--- config.mk ---
export PLATFORM = asap7
export DESIGN_NAME = rv_writeback
export DESIGN_NICKNAME = d
export VERILOG_FILES = /design/src/rtl/rv_writeback.sv
export SDC_FILE = /design/constraint.sdc
export NUM_CORES = 1
export LEC_CHECK = 0
export BUFFER_PORTS_ARGS = -buffer_cell BUFx3_ASAP7_75t_R
export CAP_MARGIN = 15
export CORE_UTILIZATION = 48
export CORNER = TC
export CTS_CLUSTER_SIZE = 25
export DETAILED_ROUTE_END_ITERATION = 8
export PLACE_DENSITY = 0.85
export RECOVER_POWER = 50
export SLEW_MARGIN = 20
export SYNTH_ARGS = -nofsm -noshare
export SYNTH_HDL_FRONTEND = slang
export SYNTH_SLANG_ARGS = --single-unit
--- constraint.sdc ---
# times in ps, capacitances in fF
create_clock -name clk_i -period 301 [get_ports clk_i]
set_input_delay 15.05 -clock clk_i [delete_from_list [all_inputs] [get_ports clk_i]]
set_output_delay 15.05 -clock clk_i [all_outputs]
set_load 0.5 [all_outputs]
--- src/rtl/rv_writeback.sv ---
// Writeback stage: drives the register-file write port from ALU results or formatted load data.
// Latency: combinational; ALU writes and already-completed loads are written in the same cycle.
// Backpressure: w_stall_req_o holds the execute stage while a load is outstanding.
// Optional feature: define URV_WB_BUS_TIMEOUT_EN to abort loads after BUS_TIMEOUT wait cycles.
module rv_writeback #(
    parameter int BUS_TIMEOUT = 255
) (
    input  logic        clk_i,
    input  logic        rst_i,
    input  logic [2:0]  x_fun_i,
    input  logic        x_load_i,
    input  logic        x_store_i,
    input  logic [4:0]  x_rd_i,
    input  logic [31:0] x_rd_value_i,
    input  logic        x_rd_write_i,
    input  logic [31:0] x_dm_addr_i,
    input  logic [31:0] dm_data_l_i,
    input  logic        dm_load_done_i,
    output logic        w_stall_req_o,
    output logic [4:0]  rf_rd_o,
    output logic [31:0] rf_rd_value_o,
    output logic        rf_rd_write_o
`ifdef URV_WB_BUS_TIMEOUT_EN
    ,
    output logic        w_bus_error_o
`endif
);

    typedef enum logic {IDLE, WAIT_LOAD} state_t;

    localparam logic [31:0] BUS_TIMEOUT_V = 32'(BUS_TIMEOUT);

    state_t      state_q, state_d;
    logic [4:0]  held_rd_q;
    logic [2:0]  held_fun_q;
    logic [1:0]  held_a_q;
    logic        capture;
    logic        stall;
    logic        wr;
    logic [4:0]  rd;
    logic [31:0] val;
    logic        err;

    // Stores never write the RF and only the byte-lane bits of the address matter here.
    logic unused_sink;
    assign unused_sink = ^{x_store_i, x_dm_addr_i[31:2], BUS_TIMEOUT_V[0]};

    // Select the addressed lane and extend it according to funct3; unknown funct3 yields zero.
    function automatic logic [31:0] fmt_load(input logic [2:0] fun, input logic [1:0] a,
                                             input logic [31:0] d);
        logic [31:0] sh;
        logic [7:0]  b;
        logic [15:0] h;
        sh = d >> {a, 3'b000};
        b  = sh[7:0];
        h  = a[1] ? d[31:16] : d[15:0];
        case (fun)
            3'b000:  fmt_load = {{24{b[7]}}, b};
            3'b100:  fmt_load = {24'd0, b};
            3'b001:  fmt_load = {{16{h[15]}}, h};
            3'b101:  fmt_load = {16'd0, h};
            3'b010:  fmt_load = d;
            default: fmt_load = 32'd0;
        endcase
    endfunction

`ifdef URV_WB_BUS_TIMEOUT_EN
    localparam int CNT_W = ($clog2(BUS_TIMEOUT + 1) > 8) ? $clog2(BUS_TIMEOUT + 1) : 8;
    logic [CNT_W-1:0] cnt_q;
    logic             limit;
    assign limit = (cnt_q == CNT_W'(BUS_TIMEOUT - 1));

    // Wait-cycle counter: restarts when a load begins waiting, counts every WAIT_LOAD cycle.
    always_ff @(posedge clk_i) begin
        if (rst_i) begin
            cnt_q <= '0;
        end else if (capture) begin
            cnt_q <= '0;
        end else if (state_q == WAIT_LOAD) begin
            cnt_q <= cnt_q + 1'b1;
        end
    end
`endif

    // Next state, stall and RF write port; reset suppresses any write in the reset cycle.
    always_comb begin
        state_d = state_q;
        capture = 1'b0;
        stall   = 1'b0;
        wr      = 1'b0;
        rd      = 5'd0;
        val     = 32'd0;
        err     = 1'b0;
        case (state_q)
            IDLE: begin
                if (x_load_i) begin
                    if (dm_load_done_i) begin
                        wr  = 1'b1;
                        rd  = x_rd_i;
                        val = fmt_load(x_fun_i, x_dm_addr_i[1:0], dm_data_l_i);
                    end else begin
                        capture = 1'b1;
                        stall   = 1'b1;
                        state_d = WAIT_LOAD;
                    end
                end else if (x_rd_write_i) begin
                    wr  = 1'b1;
                    rd  = x_rd_i;
                    val = x_rd_value_i;
                end
            end
            WAIT_LOAD: begin
                stall = !dm_load_done_i;
                if (dm_load_done_i) begin
                    wr      = 1'b1;
                    rd      = held_rd_q;
                    val     = fmt_load(held_fun_q, held_a_q, dm_data_l_i);
                    state_d = IDLE;
                end
`ifdef URV_WB_BUS_TIMEOUT_EN
                else if (limit) begin
                    stall   = 1'b0;
                    err     = 1'b1;
                    state_d = IDLE;
                end
`endif
            end
            default: state_d = IDLE;
        endcase
        if (rd == 5'd0) begin
            wr = 1'b0;
        end
        if (rst_i) begin
            wr      = 1'b0;
            stall   = 1'b0;
            err     = 1'b0;
            capture = 1'b0;
            state_d = IDLE;
        end
    end

    // State register and the held destination/format of an outstanding load.
    always_ff @(posedge clk_i) begin
        if (rst_i) begin
            state_q    <= IDLE;
            held_rd_q  <= 5'd0;
            held_fun_q <= 3'd0;
            held_a_q   <= 2'd0;
        end else begin
            state_q <= state_d;
            if (capture) begin
                held_rd_q  <= x_rd_i;
                held_fun_q <= x_fun_i;
                held_a_q   <= x_dm_addr_i[1:0];
            end
        end
    end

    assign w_stall_req_o = stall;
    assign rf_rd_write_o = wr;
    assign rf_rd_o       = rd;
    assign rf_rd_value_o = val;
`ifdef URV_WB_BUS_TIMEOUT_EN
    assign w_bus_error_o = err;
`else
    logic unused_err;
    assign unused_err = err;
`endif

endmodule

==> results of run 1 <==
==> state kept, by name, indices dropped and copies added, names as in the netlist <==
| signal | count |
|---|---|
| held_rd_q | 5 |
| held_fun_q | 3 |
| held_a_q | 2 |
| state_q | 1 |
==> worst max-delay path: cells and delay by family (launching register included) <==
kind,cells,cell delay [ps]
compound gates,4,147
flops,1,69
simple gates,1,35
buf+inv,1,18
==> routing by layer <==
metal / part of all wire, % / track usage, % / vias to the layer above / wire [um]
M7: 0 / 0 / - / 0
M4: 19 / 4.16 / 110 / 242
M3: 47 / 27.5 / 663 / 619
M1: - / - / 1648 / -
M2: 27 / 28.2 / 2356 / 350
M5: 7.0 / 3.80 / 2 / 92
M6: 0.077 / 0 / 0 / 1
==> synthesized netlist by cell type <==
master / instances / share of area (%)
NOR2x1_ASAP7_75t_R: 2 / 0.48
OR3x1_ASAP7_75t_R: 21 / 5.0
INVx1_ASAP7_75t_R: 17 / 2.0
AO211x2_ASAP7_75t_R: 1 / 0.63
OA211x2_ASAP7_75t_R: 17 / 5.4
NAND2x1_ASAP7_75t_R: 12 / 2.9
BUFx3_ASAP7_75t_R: 4 / 0.95
OA21x2_ASAP7_75t_R: 13 / 3.6
AO222x2_ASAP7_75t_R: 10 / 4.8
BUFx12f_ASAP7_75t_R: 1 / 0.71
DFFHQNx1_ASAP7_75t_R: 11 / 8.7
OR4x1_ASAP7_75t_R: 2 / 0.56
AND3x1_ASAP7_75t_R: 8 / 1.9
BUFx6f_ASAP7_75t_R: 1 / 0.40
AND2x2_ASAP7_75t_R: 38 / 9.0
AO221x1_ASAP7_75t_R: 12 / 4.8
AO32x1_ASAP7_75t_R: 81 / 26
AO21x1_ASAP7_75t_R: 60 / 14
AO22x2_ASAP7_75t_R: 1 / 0.40
AOI21x1_ASAP7_75t_R: 1 / 0.32
BUFx2_ASAP7_75t_R: 38 / 7.5
==> cell usage in the layout (no fill, tap or decap) <==
cell,Yosys,routed
AOI21x1_ASAP7_75t_R,1,1
OA211x2_ASAP7_75t_R,17,18
AND3x2_ASAP7_75t_R,0,1
AO22x2_ASAP7_75t_R,1,1
NAND2x1_ASAP7_75t_R,12,12
AND3x1_ASAP7_75t_R,8,7
BUFx3_ASAP7_75t_R,4,129
AO21x1_ASAP7_75t_R,60,59
AO222x2_ASAP7_75t_R,10,10
OR4x1_ASAP7_75t_R,2,2
AO21x2_ASAP7_75t_R,0,1
DFFHQNx1_ASAP7_75t_R,11,11
NOR2x1_ASAP7_75t_R,2,2
AND2x2_ASAP7_75t_R,38,32
OR3x1_ASAP7_75t_R,21,21
BUFx2_ASAP7_75t_R,38,6
AO221x1_ASAP7_75t_R,12,12
INVx2_ASAP7_75t_R,0,1
BUFx4f_ASAP7_75t_R,0,1
INVx1_ASAP7_75t_R,17,16
BUFx6f_ASAP7_75t_R,1,2
OA21x2_ASAP7_75t_R,13,13
AND2x4_ASAP7_75t_R,0,6
AO211x2_ASAP7_75t_R,1,1
AO32x1_ASAP7_75t_R,81,81
==> how the worst max path moves through the flow <==
stage                             startpoint           endpoint  cells after the start
floorplan           held_a_q[1]$_SDFFE_PP0P_  rf_rd_value_o[21]                      7
global placement    held_a_q[1]$_SDFFE_PP0P_  rf_rd_value_o[23]                      6
detailed placement  held_a_q[1]$_SDFFE_PP0P_  rf_rd_value_o[25]                      6
CTS                 held_a_q[1]$_SDFFE_PP0P_  rf_rd_value_o[25]                      6
global route        held_a_q[1]$_SDFFE_PP0P_  rf_rd_value_o[19]                      6
finish              held_a_q[1]$_SDFFE_PP0P_  rf_rd_value_o[22]                      6
==> power by group <==
part | switching, mW | leakage [nW] | internal, mW | total (mW)
Sequential | 0.00236 | 2.45 | 0.0460 | 0.0484
Clock | 0.0153 | 0.273 | 0.0135 | 0.0287
Combinational | 0.0772 | 42.5 | 0.103 | 0.181
==> logic make-up after synthesis <==
| group | share of synthesized area [%] |
|---|---|
| buffers and inverters | 11.6 |
| AOI/OAI and AO/OA | 59.8 |
| DFF | 8.72 |
| and+or+nand+nor | 19.8 |
==> timing repair <==
item,4_1_cts,5_1_grt
endpoints found under the setup margin,33,32
resized for setup,14,1
cloned,2,0
setup buffers,3,1
hold buffers,0,0
pin swaps,23,3
==> area by class of cell <==
class,instances,area share [%]
Clock buffer,4,0.611
Inverter,17,1.59
Multi-Input combinational cell,280,62.4
Sequential cell,11,6.72
Tap cell,64,3.91
Timing Repair Buffer,134,24.8
==> run metrics, run 1 <==
run status=finished with violations; violations in the final reports=negative setup slack; number of cells produced by synthesis=351; clk sink count=11; number of different library cells in the post-synthesis netlist=21; total global routing overflow=0; number of remaining DRC errors=0; per-instance average area after synthesis=0.105 um^2; critical path fanouts, max=8; placeable core area=75.1 um^2; Vert. Die Dim=10.8 um; endpoint of the worst-slack reg-to-reg timing path=held_rd_q[4]$_SDFFE_PP0P_; cell area after placement=46.4 um^2; final layout net count=557; area taken by flip-flops and latches=3.21 um^2; flip-flop and latch count after synthesis=11; Port Buffers=approximately 120; hold_ws=around 3.4 ps; shortest period the worst path allows=327 ps; peak per-stage delay on the critical path=69 ps; overall die width=10.8 um; final total negative setup slack=-672 ps; worst setup path class=flip-flop to primary output; final instance area=47.7 um^2; Max Slew Vio Count=0; Worst Reg2Reg Path Length in Cells=5; TritonCTS buffer count=3; largest buffer count on any clock path=2; Leakage=between 40 and 50 nW; part of the Yosys area used for sequential elements=8.72%; Worst Hold Depth=2; number of DRC markers in iteration 0=281; cell type of the slowest stage on the worst timing path=DFFHQNx1_ASAP7_75t_R; CTS tree=done; number of rows in the core area=32; Setup Viol. Count Final=31; number of antenna diodes=0; maximum frequency from static timing analysis=3050 MHz; Multi-input gate area=29.8 um^2; Crit Reg-Reg Startpoint=state_q$_SDFF_PP0_; measured slew at the worst slew-check pin=98.9 ps; post-place setup slack=10.6 ps; flop2flop setup slack=75 ps; post-detailed-placement half-perimeter wirelength=938 um; aggregate global-route resource usage=13.2%; Yosys Warn Count=1; hold path endpoint=held_rd_q[3]$_SDFFE_PP0P_; CTS HTree Levels=1; later-pin clock latency in the skew report=41 ps; maximum number of pins on one net before global-route repair=36; share of cells above drive strength 1=49.8%; launch instance of the worst min-delay path=x_rd_i[3]; I/O pins=149; final setup skew=around 3.2 ps; max cap viols=0; number of endpoints with negative hold slack in the final report=0; count of filler cells inserted in the layout=about 440; Power Total=0.258 mW; startpoint type of the worst setup path=flip-flop; final std cells w/o fill=510; average vias per placed instance=9.37; Critical Path Sink Type=primary output; Util after Layout=63.6%; CTS Root Buffer Type=BUFx2_ASAP7_75t_R; placed cell count=500; global placer's final weighted congestion=0.603; final routed wire length divided by cell count=2.56 um; data required time at the worst endpoint=286 ps; Synth Net Count=between 400 and 500; Die Footprint=116 um^2; max_slew headroom=69.1%; series of cell instances along the critical path=AND2x2 -> AO221x1 -> OA211x2 -> AO21x1 -> AO32x1 -> BUFx3; part of the cycle the worst path needs=109%; worst vdd ir=1550 uV; Worst-path clk slew=23 ps; total via count after detailed routing=4,779; first-pass GRT wire length=1990 um; setup repair after global routing missed its margin=true; class of the most critical hold timing path=input pin to flip-flop; Post-Synthesis Cell Area=roughly 37 um^2; final WL=1310 um; crit path DAT=~310 ps; initial standard-cell utilization of the core=49.0%; number of detailed-route iterations in the first pass=4; via count of the first global-routing pass=4,196; ANT nets after route=0; Worst Slack Setup Final=-26.5 ps; areal power density over the cells=roughly 5400 nW/um^2; Syn-to-layout area delta=29.9%
(Power assumes the default switching activity.)
==> run 2, diff against run 1 <==
- CORE_ASPECT_RATIO: default -> 1.4
==> run metrics, run 2 (synthesized netlist as in run 1, its figures left out) <==
part of the cycle the worst path needs=108% (was 109%); initial standard-cell utilization of the core=48.8% (was 49.0%); share of cells above drive strength 1=49.7% (was 49.8%); M3 WL post-DR=605 um (was 619 um); final setup skew=1.74 ps (was 3.22 ps); final routed wire length divided by cell count=2.37 um (was 2.56 um); Leakage=44.5 nW (was 45.2 nW); via count of the first global-routing pass=4,150 (was 4,196); shortest period the worst path allows=324 ps (was 327 ps); data required time at the worst endpoint=286 ps (about the same); Largest register FFs=5 (unchanged); Max Slew Vio Count=0 (unchanged); overall die width=9.40 um (was 10.8 um); cell type of the slowest stage on the worst timing path=DFFHQNx1_ASAP7_75t_R (unchanged); maximum number of pins on one net before global-route repair=36 (unchanged); number of DRC markers in iteration 0=153 (was 281); Regs by FF count=held_rd_q x5, held_fun_q x3, held_a_q x2 (unchanged); Port Buffers=117 (unchanged); final WL=1230 um (was 1310 um); CTS tree=done (unchanged); Worst Slack Setup Final=-23.4 ps (was -26.5 ps); max cap viols=0 (unchanged); critical path fanouts, max=8 (unchanged); number of rows in the core area=38 (was 32); number of remaining DRC errors=0 (unchanged); post-detailed-placement half-perimeter wirelength=933 um (was 938 um); number of endpoints with negative hold slack in the final report=0 (unchanged); TritonCTS buffer count=3 (unchanged); most frequent cells in the layout=127 x BUFx3_ASAP7_75t_R, 81 x AO32x1_ASAP7_75t_R, 59 x AO21x1_ASAP7_75t_R, 35 x AND2x2_ASAP7_75t_R, 21 x OR3x1_ASAP7_75t_R (was 129 x BUFx3_ASAP7_75t_R, 81 x AO32x1_ASAP7_75t_R, 59 x AO21x1_ASAP7_75t_R, 32 x AND2x2_ASAP7_75t_R, 21 x OR3x1_ASAP7_75t_R); max_slew headroom=70.6% (was 69.1%); worst vdd ir=1390 uV (was 1550 uV); series of cell instances along the critical path=AND2x2 -> AO221x1 -> OA211x2 -> AO21x1 -> AO32x1 -> BUFx3 (unchanged); average vias per placed instance=8.70 (was 9.37); final layout net count=554 (was 557); worst setup path class=flip-flop to primary output (unchanged); number of antenna diodes=0 (unchanged); Setup Viol. Count Final=31 (unchanged); hold_ws=4.38 ps (was 3.44 ps); Vert. Die Dim=12.4 um (was 10.8 um); crit path DAT=309 ps (was 312 ps); largest buffer count on any clock path=2 (unchanged); total M4 wirelength after detailed routing=185 um (was 242 um); Die Footprint=116 um^2 (about the same); cell area after placement=46.6 um^2 (was 46.4 um^2); number of detailed-route iterations in the first pass=4 (unchanged); I/O pins=149 (unchanged); detailed-routing wirelength on M2=350 um (unchanged); class of the most critical hold timing path=input pin to flip-flop (unchanged); final instance area=47.6 um^2 (was 47.7 um^2); CTS Root Buffer Type=BUFx2_ASAP7_75t_R (unchanged); Syn-to-layout area delta=29.6% (was 29.9%); startpoint type of the worst setup path=flip-flop (unchanged); Critical Path Sink Type=primary output (unchanged); highest layer used for signal routing=M5 (was M6); Power Total=0.254 mW (was 0.258 mW); Hold Buf Count CTS=0 (unchanged); Reg with most FFs=held_rd_q (unchanged); clk sink count=11 (unchanged); maximum frequency from static timing analysis=3080 MHz (was 3050 MHz); violations in the final reports=negative setup slack (unchanged); run status=finished with violations (unchanged); count of filler cells inserted in the layout=440 (was 437); placeable core area=75.3 um^2 (was 75.1 um^2); first-pass GRT wire length=1890 um (was 1990 um); total via count after detailed routing=4,517 (was 4,779); Worst-path clk slew=20 ps (was 23 ps); aggregate global-route resource usage=12.3% (was 13.2%); CTS HTree Levels=1 (unchanged); setup repair after global routing missed its margin=true (unchanged); total global routing overflow=0 (unchanged); areal power density over the cells=5320 nW/um^2 (was 5400 nW/um^2); post-place setup slack=19.7 ps (was 10.6 ps); leading cell type in the layout, fill and taps excluded=BUFx3_ASAP7_75t_R (unchanged); global placer's final weighted congestion=0.560 (was 0.603); later-pin clock latency in the skew report=40 ps (was 41 ps); ANT nets after route=0 (unchanged); measured slew at the worst slew-check pin=94.1 ps (was 98.9 ps); Util after Layout=63.2% (was 63.6%); peak per-stage delay on the critical path=70 ps (was 69 ps)
-- run 2: metrics by stage --
step                      TNS [ps]  std cells
final                         -609        519
after global routing          -819        519
after CTS                     -447        516
after detailed placement         0        510
after global placement           0        510
after floorplan                  0        351
-- run 2: timing repair --
| item | in CTS | in global routing |
|---|---|---|
| gates resized for setup | 4 | 7 |
| setup buffers | 1 | 2 |
| setup endpoints to repair | 32 | 32 |
| gates cloned | 1 | 1 |
| pin swaps | 4 | 17 |
-- run 2: final timing paths --
check,startpoint,to,slack [ps],depth (start not counted)
setup / recovery,held_a_q[1]$_SDFFE_PP0P_,rf_rd_value_o[28],-23,6
hold / removal,x_rd_i[1],held_rd_q[1]$_SDFFE_PP0P_,4,2
setup reg to reg,state_q$_SDFF_PP0_,held_rd_q[3]$_SDFFE_PP0P_,84,5
hold reg to reg,held_rd_q[1]$_SDFFE_PP0P_,held_rd_q[1]$_SDFFE_PP0P_,83,2
-- run 2: routing by layer --
metal	GRT usage (%)	vias up
M2	25.3	2218
M6	0	0
M3	26.6	567
M1	-	1642
M5	5.56	0
M7	0	-
M4	2.13	90
-- run 2: area by class of cell --
cell class / count / area [um^2] / share of cell area [%]
multi-input cells: 280 / 29.6 / 62.1
repair buffers: 131 / 11.5 / 24.2
flip-flops and latches: 11 / 3.22 / 6.76
well taps: 76 / 2.22 / 4.65
inverters: 17 / 0.758 / 1.59
clock buffers: 4 / 0.292 / 0.612
-- run 2: power breakdown --
group	internal (mW)	switching, mW
combinational	0.102	0.0751
sequential	0.0461	0.00249
clock	0.0134	0.0144
-- run 2: worst max-delay path: cells and delay by family (launching register included) --
kind	cells	cell delay [ps]
buffers and inverters	1	19
AOI/OAI and AO/OA	4	142
and+or+nand+nor	1	35
DFF	1	70
